**src/rtl/alu_pkg.sv**
```systemverilog
// Shared definitions for the ALU arbiter: ALU operation codes and FSM states.
package alu_pkg;

    localparam logic [3:0] ALU_AND = 4'b0000;
    localparam logic [3:0] ALU_OR  = 4'b0001;
    localparam logic [3:0] ALU_ADD = 4'b0010;
    localparam logic [3:0] ALU_SUB = 4'b0110;
    localparam logic [3:0] ALU_SLT = 4'b0111;

    typedef enum logic [1:0] {
        ST_IDLE = 2'd0,
        ST_EXEC = 2'd1,
        ST_RESP = 2'd2
    } state_t;

endpackage

```
**src/rtl/alu_arbiter_rr.sv**
```systemverilog
// Two-way round-robin grant: a lone request wins, a tie goes to the
// requester that was not granted last.
module rr_arbiter2 (
    input  logic [1:0] req,
    input  logic       last,
    output logic [1:0] grant
);

    always_comb begin
        grant = 2'b00;
        case (req)
            2'b01:   grant = 2'b01;
            2'b10:   grant = 2'b10;
            2'b11:   grant = last ? 2'b01 : 2'b10;
            default: grant = 2'b00;
        endcase
    end

endmodule

```
**src/rtl/alu_arbiter.sv**
```systemverilog
// Shares one external combinational ALU between two requesters using a
// three-state FSM (IDLE -> EXEC -> RESP) and round-robin arbitration.
module alu_arbiter
    import alu_pkg::*;
#(
    parameter int DATA_W = 32,
    parameter int CTRL_W = 4
) (
    input  logic              Clock,
    input  logic              Reset,
    input  logic              Req0Valid,
    output logic              Req0Ready,
    input  logic [CTRL_W-1:0] Req0Control,
    input  logic [DATA_W-1:0] Req0A,
    input  logic [DATA_W-1:0] Req0B,
    output logic              Resp0Valid,
    input  logic              Resp0Ready,
    output logic [DATA_W-1:0] Resp0Data,
    output logic              Resp0Zero,
    input  logic              Req1Valid,
    output logic              Req1Ready,
    input  logic [CTRL_W-1:0] Req1Control,
    input  logic [DATA_W-1:0] Req1A,
    input  logic [DATA_W-1:0] Req1B,
    output logic              Resp1Valid,
    input  logic              Resp1Ready,
    output logic [DATA_W-1:0] Resp1Data,
    output logic              Resp1Zero,
    output logic [CTRL_W-1:0] ALUControl,
    output logic [DATA_W-1:0] DataIn0,
    output logic [DATA_W-1:0] DataIn1,
    input  logic [DATA_W-1:0] DataOut,
    input  logic              ZeroOut,
    output logic              Busy
);

    state_t state, state_n;

    logic [CTRL_W-1:0] ctrl_q;
    logic [DATA_W-1:0] a_q;
    logic [DATA_W-1:0] b_q;
    logic [DATA_W-1:0] res_q;
    logic              zero_q;
    logic              gid_q;
    logic              last_q;
    logic [1:0]        grant;
    logic              accept;
    logic              resp_fire;

    rr_arbiter2 u_rr (
        .req   ({Req1Valid, Req0Valid}),
        .last  (last_q),
        .grant (grant)
    );

    // Grant is only a valid requester, so a ready output implies a handshake.
    assign Req0Ready = (state == ST_IDLE) && grant[0];
    assign Req1Ready = (state == ST_IDLE) && grant[1];
    assign accept    = Req0Ready || Req1Ready;

    assign Resp0Valid = (state == ST_RESP) && !gid_q;
    assign Resp1Valid = (state == ST_RESP) && gid_q;
    assign resp_fire  = (Resp0Valid && Resp0Ready) ||
                        (Resp1Valid && Resp1Ready);

    assign Resp0Data = Resp0Valid ? res_q : '0;
    assign Resp1Data = Resp1Valid ? res_q : '0;
    assign Resp0Zero = Resp0Valid && zero_q;
    assign Resp1Zero = Resp1Valid && zero_q;

    assign ALUControl = ctrl_q;
    assign DataIn0    = a_q;
    assign DataIn1    = b_q;
    assign Busy       = (state != ST_IDLE);

    always_comb begin
        state_n = state;
        case (state)
            ST_IDLE: if (accept) state_n = ST_EXEC;
            ST_EXEC: state_n = ST_RESP;
            ST_RESP: if (resp_fire) state_n = ST_IDLE;
            default: state_n = ST_IDLE;
        endcase
    end

    always_ff @(posedge Clock or posedge Reset) begin
        if (Reset) begin
            state  <= ST_IDLE;
            ctrl_q <= '0;
            a_q    <= '0;
            b_q    <= '0;
            res_q  <= '0;
            zero_q <= 1'b0;
            gid_q  <= 1'b0;
            last_q <= 1'b1;
        end else begin
            state <= state_n;
            if (accept) begin
                ctrl_q <= grant[1] ? Req1Control : Req0Control;
                a_q    <= grant[1] ? Req1A : Req0A;
                b_q    <= grant[1] ? Req1B : Req0B;
                gid_q  <= grant[1];
            end
            if (state == ST_EXEC) begin
                res_q  <= DataOut;
                zero_q <= ZeroOut;
                last_q <= gid_q;
            end
        end
    end

endmodule

```
**config.mk**
```make
export PLATFORM = asap7
export DESIGN_NAME = alu_arbiter
export DESIGN_NICKNAME = d
export VERILOG_FILES = /design/src/rtl/alu_pkg.sv /design/src/rtl/alu_arbiter_rr.sv /design/src/rtl/alu_arbiter.sv
export SDC_FILE = /design/constraint.sdc
export NUM_CORES = 1
export LEC_CHECK = 0
export BUFFER_PORTS_ARGS = -buffer_cell BUFx3_ASAP7_75t_R
export CORE_MARGIN = 1
export CORE_UTILIZATION = 45
export CORNER = BC
export DETAILED_ROUTE_END_ITERATION = 6
export PLACE_DENSITY = 0.75
export SLEW_MARGIN = 30
export SYNTH_ARGS = -nofsm -noshare
export SYNTH_HDL_FRONTEND = slang
export SYNTH_HIERARCHICAL = 1
export SYNTH_MINIMUM_KEEP_SIZE = 0
export SYNTH_SLANG_ARGS = --single-unit
```
**constraint.sdc**
```tcl
# times in ps, capacitances in fF
create_clock -name Clock -period 380 [get_ports Clock]
set_input_delay 38 -clock Clock [delete_from_list [all_inputs] [get_ports Clock]]
set_output_delay 38 -clock Clock [all_outputs]
set_load 0.5 [all_outputs]
```
==> results of run 1 <==
Yosys cell counts, drive strengths merged:
cell type / count
NOR2: 66
OA21: 35
INV: 180
OR3: 36
DFFASRHQN: 105
TIEHI: 1
AO21: 2
BUF: 47
NAND2: 68
OA211: 68
AOI21: 69
OAI21: 2
AND3: 2
OR2: 1
AND2: 3
layout make-up:
type	instances	share of cell area, %
clock buffers	12	1.239
clock inverters	3	0.2165
inverters	180	6.542
multi-input cells	352	29.16
flip-flops and latches	105	32.83
well taps	102	2.453
tie cells	105	3.788
repair buffers	322	23.76
stage by stage:
stage               area (µm²)  hold WS (ps)  std cells  power (µW)
finish                   121.2         5.158       1181        2470
global route             121.2         1.717       1181        2564
CTS                      120.6         2.812       1179        2473
detailed placement       118.8         39.22       1164        2240
global placement         118.8         38.96       1164        2226
floorplan                91.17         38.04        789        1782
logic make-up after synthesis:
| group | synth area share, % |
|---|---|
| flip-flops | 45.95 |
| AND/OR/NAND/NOR | 17.77 |
| AO/OA/AOI/OAI | 23.04 |
| buffers and inverters | 13.18 |
| other | 0.05050 |
worst paths after layout:
kind                            endpoint  slack [ps]       start
max                        Resp0Data[26]          61    state[0]
min                             state[1]           5  Resp0Ready
max reg2reg                  DataIn1[12]         108      last_q
min reg2reg                   DataIn1[7]          39  DataIn1[7]
max in group asynchronous    DataIn0[18]         275       Reset
min in group asynchronous    DataIn0[29]          11       Reset
sequential cells by signal, summed over array words and instances (netlist names):
name and cells:
DataIn0 32, DataIn1 32, res_q 32, ALUControl 4
state 2, gid_q 1, last_q 1, zero_q 1
worst max-delay path, delay by kind of cell, from the launching register on:
kind | cells | cell delay (ps)
and+or+nand+nor | 2 | 73
DFF | 1 | 68
buffers and inverters | 3 | 78
routing by layer:
metal | up-vias | part of all wire, % | track usage, %
M7 | - | 0 | 0
M6 | 0 | 0 | 0
M5 | 0 | 8.8 | 5.364
M4 | 171 | 16 | 6.702
M3 | 532 | 42 | 18.20
M2 | 3659 | 34 | 21.99
M1 | 2786 | - | -
power by group:
| part | internal (µW) | switching (µW) | total [µW] |
|---|---|---|---|
| Combinational | 697 | 571 | 1270 |
| Clock | 104 | 138 | 242 |
| Sequential | 756 | 204 | 960 |
==> results.tsv, run 1 <==
metric	value	unit
cts_sinks	105	
yosys_warnings	33	
portBuffers	313	
slowest_delay	68	ps
root_buffer	BUFx4	
clk_path_buf_depth	2	
cp.arrival	281	ps
setup_ws	61.03	ps
grt_max_degree	138	
ys_seq_elements	105	
track_usage	10.44	%
synth_top_area_share	45.95	%
place_ws	120.0	ps
final_util	63.69	%
slowest_stage	DFFASRHQNx1	
ff2ff_path_depth	7	
ys_seq_area_share	45.95	%
crit_path_cell_trace	INVx1, OR3x1, BUFx3, NOR2x1, BUFx3	
ff_latch_area	39.80	µm²
row_count	51	
fin_nets	1250	
finalSetupTns	0	ps
ctsHoldBuffers	0	
drt-total-wl	2175	µm
grt_pass1_wl	3358	µm
hold_class	input port to flip-flop	
vias	7148	
clk_pin_slew	22	ps
finalCritPeriodShare	83.94	%
cts_setup_buffers	0	
rsz0062_at_grt	no	
fmax	3135	MHz
crit_fanout	22	
cts_resized	0	
die-area	252.0	µm²
wl_per_cell	1.842	µm
slew_violations	0	
dr_wl_m4	339	µm
layout_common_cells	BUFx3, INVx1, DFFASRHQNx1, TIEHIx1, AOI21x1	
cpMostUsedCell	BUFx3	
syn_to_final_growth	39.96	%
powerDensity	20370	nW/µm²
worst_pin_slew	226.9	ps
htree_levels	3	
cts_buffers	9	
critPathKind	flip-flop to primary output	
layout_commonest_cell	BUFx3	
start_util	45.50	%
n_fill_cell	1101	
startpoint_type	flip-flop	
hpwlAfterDp	1693	µm
cap_violations	0	
synth_cells	685	
finalHoldViolCount	0	
drive_gt1_share	41.43	%
worstHoldPathCells	3	
clk_latency	48	ps
coreArea	190.4	µm²
maxSlewHeadroom	29.10	%
final.min_clock_period	319.0	ps
yosys.area.top_type	DFFASRHQNx1	
grt_pass1_vias	6656	
ir_drop	7.220	mV
m3WireLength	905	µm
die_w	15.87	µm
drt_iter0_markers	203	
synthesis.area	86.62	µm²
multi_input_area	35.36	µm²
worstPathRequired	342	ps
n_antenna_cell	0	
worst_clock_skew	3.060	ps
setup_violations	0	
syn_avg_cell_area	0.1265	µm²
outcome	complete, no violations	
tritoncts	done	
grt_overflow	0	
synth_area_leaders	DFFASRHQNx1, AOI21x1, OA211x2, INVx1, NAND2x1	
io-pin-count	314	
die_h	15.87	µm
ys_types	19	
m2_length	738	µm
gp_congestion	0.5583	
critPathCaptureType	primary output	
vias_per_cell	6.052	
p_leak	0.06463	µW
drc	0	
ant_nets	0	
drt_pass1_iterations	4	
Note: power is estimated with default switching activity, not from simulation.
==> inputs of run 2 (changes only) <==
==> constraint.sdc (replaced) <==
# times in ps, capacitances in fF
create_clock -name Clock -period 330 [get_ports Clock]
set_input_delay 33 -clock Clock [delete_from_list [all_inputs] [get_ports Clock]]
set_output_delay 33 -clock Clock [all_outputs]
set_load 0.5 [all_outputs]
==> run 2 against run 1 <==
First-iteration DRC count shrank 35%. Die area is the same. Power grew 14%. Combinational power grew 15%. Wire length grew 1.2%. Sequential cell count is the same. Hold slack lost 0.35 ps. Clock-buffer cell count shrank 1. Critical endpoint is now Resp0Data[25]. Largest power group unchanged.
==> results.tsv, run 2 (same netlist as run 1, synthesis figures left out) <==
metric	value	unit	change
p_comb_share	52.0	%	was 51.3%
m3_usage	18.88	%	was 18.20%
switching_share	37.30	%	was 36.96%
setup_violations	0		unchanged
grt_pass1_wl	3377	µm	was 3358 µm
ant_nets	0		unchanged
n_antenna_cell	0		unchanged
crit_path_cell_trace	INVx1, OR3x1, BUFx3, NOR2x1, BUFx3		unchanged
crit_fanout	34		was 22
vias	7077		was 7148
p_clk_share	8.6	%	was 9.8%
worstPathRequired	297	ps	was 342 ps
root_buffer	BUFx4		unchanged
hpwlAfterDp	1710	µm	was 1693 µm
rsz0062_at_grt	no		unchanged
final.min_clock_period	276.6	ps	
tritoncts	done		unchanged
io-pin-count	314		unchanged
startpoint_type	flip-flop		unchanged
die-area	252.0	µm²	unchanged
critPathKind	flip-flop to primary output		unchanged
drt_pass1_iterations	3		was 4
wl_per_cell	1.863	µm	was 1.842 µm
drt-total-wl	2202	µm	was 2175 µm
grt_max_degree	103		was 138
power.total	2805	µW	was 2470 µW
finalCritPeriodShare	83.82	%	
ff_latch_area	39.80	µm²	unchanged
seqPwrFrac	39.4	%	was 38.9%
die_w	15.87	µm	unchanged
layout_commonest_cell	BUFx3		unchanged
hold_class	input port to flip-flop		unchanged
gp_congestion	0.5645		was 0.5583
critPathCaptureType	primary output		unchanged
finalHoldViolCount	0		unchanged
clk_path_buf_depth	2		unchanged
powerDensity	23260	nW/µm²	was 20370 nW/µm²
die_h	15.87	µm	unchanged
ir_drop	6.330	mV	was 7.220 mV
maxSlewHeadroom	31.88	%	was 29.10%
fin_nets	1252		was 1250
cap_violations	0		unchanged
syn_to_final_growth	39.22	%	was 39.96%
coreArea	190.4	µm²	unchanged
layout_common_cells	BUFx3, INVx1, DFFASRHQNx1, TIEHIx1, AOI21x1		unchanged
crit_buf_inv	3		unchanged
multi_input_area	35.36	µm²	unchanged
power_switching	1046	µW	was 912.8 µW
grt_overflow	0		unchanged
outcome	complete, no violations		unchanged
track_usage	10.58	%	was 10.44%
m2_usage	21.55	%	was 21.99%
clk_pin_slew	23	ps	was 22 ps
drt_iter0_markers	131		was 203
cp.arrival	244	ps	was 281 ps
clk_latency	49	ps	was 48 ps
htree_levels	3		unchanged
drive_gt1_share	41.48	%	was 41.43%
worst_pin_slew	218.0	ps	was 226.9 ps
internal_power	1759	µW	was 1557 µW
drc	0		unchanged
finalSetupTns	0	ps	unchanged
use_m4	6.987	%	was 6.702%
worst_clock_skew	3.280	ps	was 3.060 ps
n_fill_cell	1125		was 1101
vias_per_cell	5.987		was 6.052
cpMostUsedCell	BUFx3		unchanged
slew_violations	0		unchanged
slowest_delay	65	ps	was 68 ps
slowest_stage	DFFASRHQNx1		unchanged
start_util	45.50	%	unchanged
fmax	3615	MHz	
cts_setup_buffers	0		unchanged
cts_resized	0		unchanged
grt_pass1_vias	6788		was 6656
cts_sinks	105		unchanged
row_count	51		unchanged
portBuffers	313		unchanged
grt.busiest_layer	M2		unchanged
cts_buffers	9		unchanged
critPathTopFamily	buffers and inverters		unchanged
p_leak	0.06397	µW	was 0.06463 µW
run 2: repair_timing:
action / 4_1_cts / 5_1_grt
hold buffers: 1 / 1
endpoints found under the hold margin: 1 / 3
setup endpoints to repair: 0 / 0
run 2: final timing paths:
path	end	slack (ps)	cells past startpoint	start
max	Resp0Data[25]	53	5	state[0]
min	DataIn0[14]	5	4	Req0A[14]
max in group asynchronous	DataIn1[17]	226	4	Reset
min in group asynchronous	DataIn1[6]	13	3	Reset
min reg2reg	ALUControl[2]	39	1	ALUControl[2]
max reg2reg	DataIn1[14]	87	5	state[0]
run 2: final cells by class:
class                           count  share of cell area (%)
Timing Repair Buffer              324                   23.67
Inverter                          180                   6.577
Sequential cell                   105                   33.01
Multi-Input combinational cell    352                   29.32
Tie cell                          105                   3.808
Tap cell                          102                   2.466
Clock inverter                      3                  0.1814
Clock buffer                       11                  0.9672
run 2: through the flow:
stage	worst slack, ps	cell area, µm²	std cells	hold slack [ps]	utilization [%]
after floorplan	22.78	91.17	789	38.04	-
after global placement	109.1	119.1	1166	38.97	62.55
after detailed placement	109.6	119.1	1166	39.23	62.55
after CTS	55.73	120.5	1181	2.574	63.31
after global routing	41.57	120.6	1182	2.524	63.35
final	53.38	120.6	1182	4.805	63.35
run 2: tightest hold or removal path: stages:
cell	delay, ps
BUFx3	10
INVx1	4
OA211x2	17
AOI21x1	5
run 2: power by group through the flow:
stage | Combinational [µW] | Clock, µW | Sequential (µW)
after floorplan | 958 | 0 | 1090
after global placement | 1440 | 0 | 1120
after detailed placement | 1460 | 0 | 1120
after CTS | 1460 | 247 | 1110
after global routing | 1530 | 259 | 1120
final | 1460 | 242 | 1110
run 2: routing by layer:
| layer | vias up | share of wire, % | wire length (µm) |
|---|---|---|---|
| M6 | 0 | 0 | 0 |
| M7 | - | 0 | 0 |
| M1 | 2789 | - | - |
| M4 | 163 | 16 | 345 |
| M2 | 3597 | 33 | 725 |
| M3 | 526 | 42 | 929 |
| M5 | 2 | 9.2 | 202 |
==> inputs of run 3 (changes only) <==
--- a/config.mk
+++ b/config.mk
@@ -5,12 +5,13 @@
 export SDC_FILE = /design/constraint.sdc
 export NUM_CORES = 1
 export LEC_CHECK = 0
+export ABC_AREA = 1
 export BUFFER_PORTS_ARGS = -buffer_cell BUFx3_ASAP7_75t_R
 export CORE_MARGIN = 1
 export CORE_UTILIZATION = 45
 export CORNER = BC
 export DETAILED_ROUTE_END_ITERATION = 6
-export PLACE_DENSITY = 0.75
+export PLACE_DENSITY = 0.76
 export SLEW_MARGIN = 30
 export SYNTH_ARGS = -nofsm -noshare
 export SYNTH_HDL_FRONTEND = slang
==> constraint.sdc (replaced) <==
# times in ps, capacitances in fF
create_clock -name Clock -period 235 [get_ports Clock]
set_input_delay 23.5 -clock Clock [delete_from_list [all_inputs] [get_ports Clock]]
set_output_delay 23.5 -clock Clock [all_outputs]
set_load 0.5 [all_outputs]
==> run 3 against run 2 <==
Hold slack lost 1.4 ps. Cell count grew 23%. Final area grew 19%. Via count grew 19%. Critical endpoint is now Resp1Data[18]. Largest cell class is now buffers. Clock-buffer cell count grew 1. Die area grew 9.3%. Worst setup slack lost 45 ps. Global-route usage grew 0.22 points. Sequential power grew 25%. Power grew 43%. Largest power group unchanged.
==> results.tsv, run 3 <==
metric	value	unit	change
n_antenna_cell	0		unchanged
clk_path_buf_depth	2		unchanged
yosys.area.top_type	DFFASRHQNx1		unchanged
stdcell_count	1459		was 1182
synth_area_leaders	DFFASRHQNx1, OAI21x1, NAND2x1, INVx1, AND3x1		was DFFASRHQNx1, AOI21x1, OA211x2, INVx1, NAND2x1
cap_violations	0		unchanged
die-area	275.4	µm²	was 252.0 µm²
htree_levels	3		unchanged
die_h	16.60	µm	was 15.87 µm
row_count	53		was 51
place_ws	40.27	ps	was 109.6 ps
startpoint_type	flip-flop		unchanged
io-pin-count	314		unchanged
design_area	143.5	µm²	was 120.6 µm²
yosys_warnings	33		unchanged
rsz0062_at_grt	no		unchanged
wl_per_cell	1.664	µm	was 1.863 µm
synth_top_area_share	41.52	%	was 45.95%
grt_overflow	0		unchanged
gp_congestion	0.5530		was 0.5645
grt_pass1_vias	8160		was 6788
synthesis.area	95.86	µm²	was 86.62 µm²
drive_gt1_share	42.28	%	was 41.48%
drt_iter0_markers	127		was 131
start_util	46.12	%	was 45.50%
grt_pass1_wl	3919	µm	was 3377 µm
finalHoldViolCount	0		unchanged
powerDensity	28010	nW/µm²	was 23260 nW/µm²
finalSetupTns	0	ps	unchanged
slew_violations	0		unchanged
finalCritPeriodShare	96.56	%	
setup_violations	0		unchanged
synth_cells	758		was 685
ys_types	20		was 19
clk_latency	49	ps	about the same
syn_to_final_growth	49.73	%	was 39.22%
die_w	16.60	µm	was 15.87 µm
final_util	69.05	%	was 63.35%
vias_per_cell	5.751		was 5.987
drt-total-wl	2428	µm	was 2202 µm
grt_max_degree	37		was 103
coreArea	207.9	µm²	was 190.4 µm²
worstPathRequired	212	ps	was 297 ps
layout_common_cells	BUFx3, INVx1, BUFx2, OAI21x1, NAND2x1		was BUFx3, INVx1, DFFASRHQNx1, TIEHIx1, AOI21x1
layout_commonest_cell	BUFx3		unchanged
drt_pass1_iterations	4		was 3
post_dp_cell_area	128.9	µm²	was 119.1 µm²
tritoncts	done		unchanged
drc	0		unchanged
cts_sinks	105		unchanged
worst_clock_skew	3.028	ps	was 3.280 ps
fmax	4407	MHz	
p_leak	0.07581	µW	was 0.06397 µW
track_usage	10.80	%	was 10.58%
crit_fanout	36		was 34
critPathCaptureType	primary output		unchanged
vias	8391		was 7077
ant_nets	0		unchanged
placedCellCount	1264		was 1166
root_buffer	BUFx4		unchanged
worst_pin_slew	127.9	ps	was 218.0 ps
maxSlewHeadroom	60.03	%	was 31.88%
cp.arrival	203	ps	was 244 ps
hpwlAfterDp	1830	µm	was 1710 µm
syn_avg_cell_area	0.1265	µm²	about the same
outcome	complete, no violations		unchanged
ys_seq_elements	105		unchanged
fin_nets	1523		was 1252
synthArstFlopShare	100.0	%	unchanged
synth.most_common_cell	INVx1		unchanged
critPathKind	flip-flop to primary output		unchanged
synthFlopType	DFFASRHQNx1		unchanged
ir_drop	8.886	mV	was 6.330 mV
synth_common_cells	INVx1, OAI21x1, NAND2x1		was INVx1, DFFASRHQNx1, AOI21x1
hold_class	input port to flip-flop		unchanged
ys_seq_area_share	41.52	%	was 45.95%
setup_ws	8.085	ps	was 53.38 ps
final.min_clock_period	226.9	ps	
clk_pin_slew	23	ps	about the same
portBuffers	313		unchanged
cts_buffers	9		unchanged
run 3: changes by cell type after synthesis, moves of 35 or more:
cell / before / now
OAI21x1: 2 / 137
OA211x2: 68 / 0
AOI21x1: 69 / 3
AND3x1: 2 / 66
NAND2x1: 68 / 116
OR3x1: 36 / 0
OA21x2: 35 / 0
run 3: layout make-up:
cell class              instances  area, µm²
inverters                     182      8.034
well taps                     106      3.091
flip-flops and latches        105      39.80
multi-input cells             420      42.44
repair buffers                525      44.09
clock inverters                 4     0.3499
tie cells                     105      4.593
fillers                      1085      64.33
clock buffers                  12      1.137
run 3: worst paths after layout:
path | startpoint | to | slack [ps] | depth (start not counted)
worst min register to register | ALUControl[1] | ALUControl[1] | 38 | 1
max in group asynchronous | Reset | DataIn0[21] | 154 | 4
worst max-delay path | state[0] | Resp1Data[18] | 8 | 5
worst min-delay path | DataOut[9] | res_q[9] | 3 | 4
min in group asynchronous | Reset | res_q[22] | 7 | 3
worst max register to register | last_q | DataIn1[7] | 20 | 9
run 3: routing by layer:
| layer | global-route usage (%) | vias to the layer above | wire (µm) |
|---|---|---|---|
| M5 | 4.384 | 0 | 158 |
| M6 | 0 | 0 | 0 |
| M3 | 21.17 | 589 | 1151 |
| M2 | 22.41 | 4260 | 806 |
| M1 | - | 3362 | - |
| M4 | 5.219 | 180 | 311 |
| M7 | 0 | - | 0 |
run 3: cells by family (layout without fill, tap and decap cells):
kind of cell | Yosys count | in the layout | share of synthesized area [%]
other | 1 | 105 | 0.04563
buffers and inverters | 232 | 723 | 14.16
AND/OR/NAND/NOR | 246 | 246 | 24.14
AO/OA/AOI/OAI | 174 | 174 | 20.14
flip-flops | 105 | 105 | 41.52
run 3: stage by stage:
stage                     total power [µW]  hold WS, ps
after floorplan                       2960        35.25
after global placement                3523        37.70
after detailed placement              3540        37.99
after CTS                             4012        2.149
after global routing                  4178       0.1999
final                                 4020        3.448
run 3: repair_timing:
action	in CTS	in global routing
setup buffers	3	4
hold endpoints to repair	117	0
endpoints found under the setup margin	22	34
pin swaps	1	0
resized for setup	0	3
hold buffers	172	0
run 3: worst max-delay path: stages, from the launching register on:
cell and delay (ps):
DFFASRHQNx1 53, INVx2 12, NOR2x2 11, BUFx5 33, AND3x1 26, BUFx3 13
run 3: power breakdown:
| group | internal, µW | switching (µW) |
|---|---|---|
| logic | 1100 | 1180 |
| clock network | 120 | 231 |
| registers | 1130 | 257 |
| total | 2350 | 1670 |
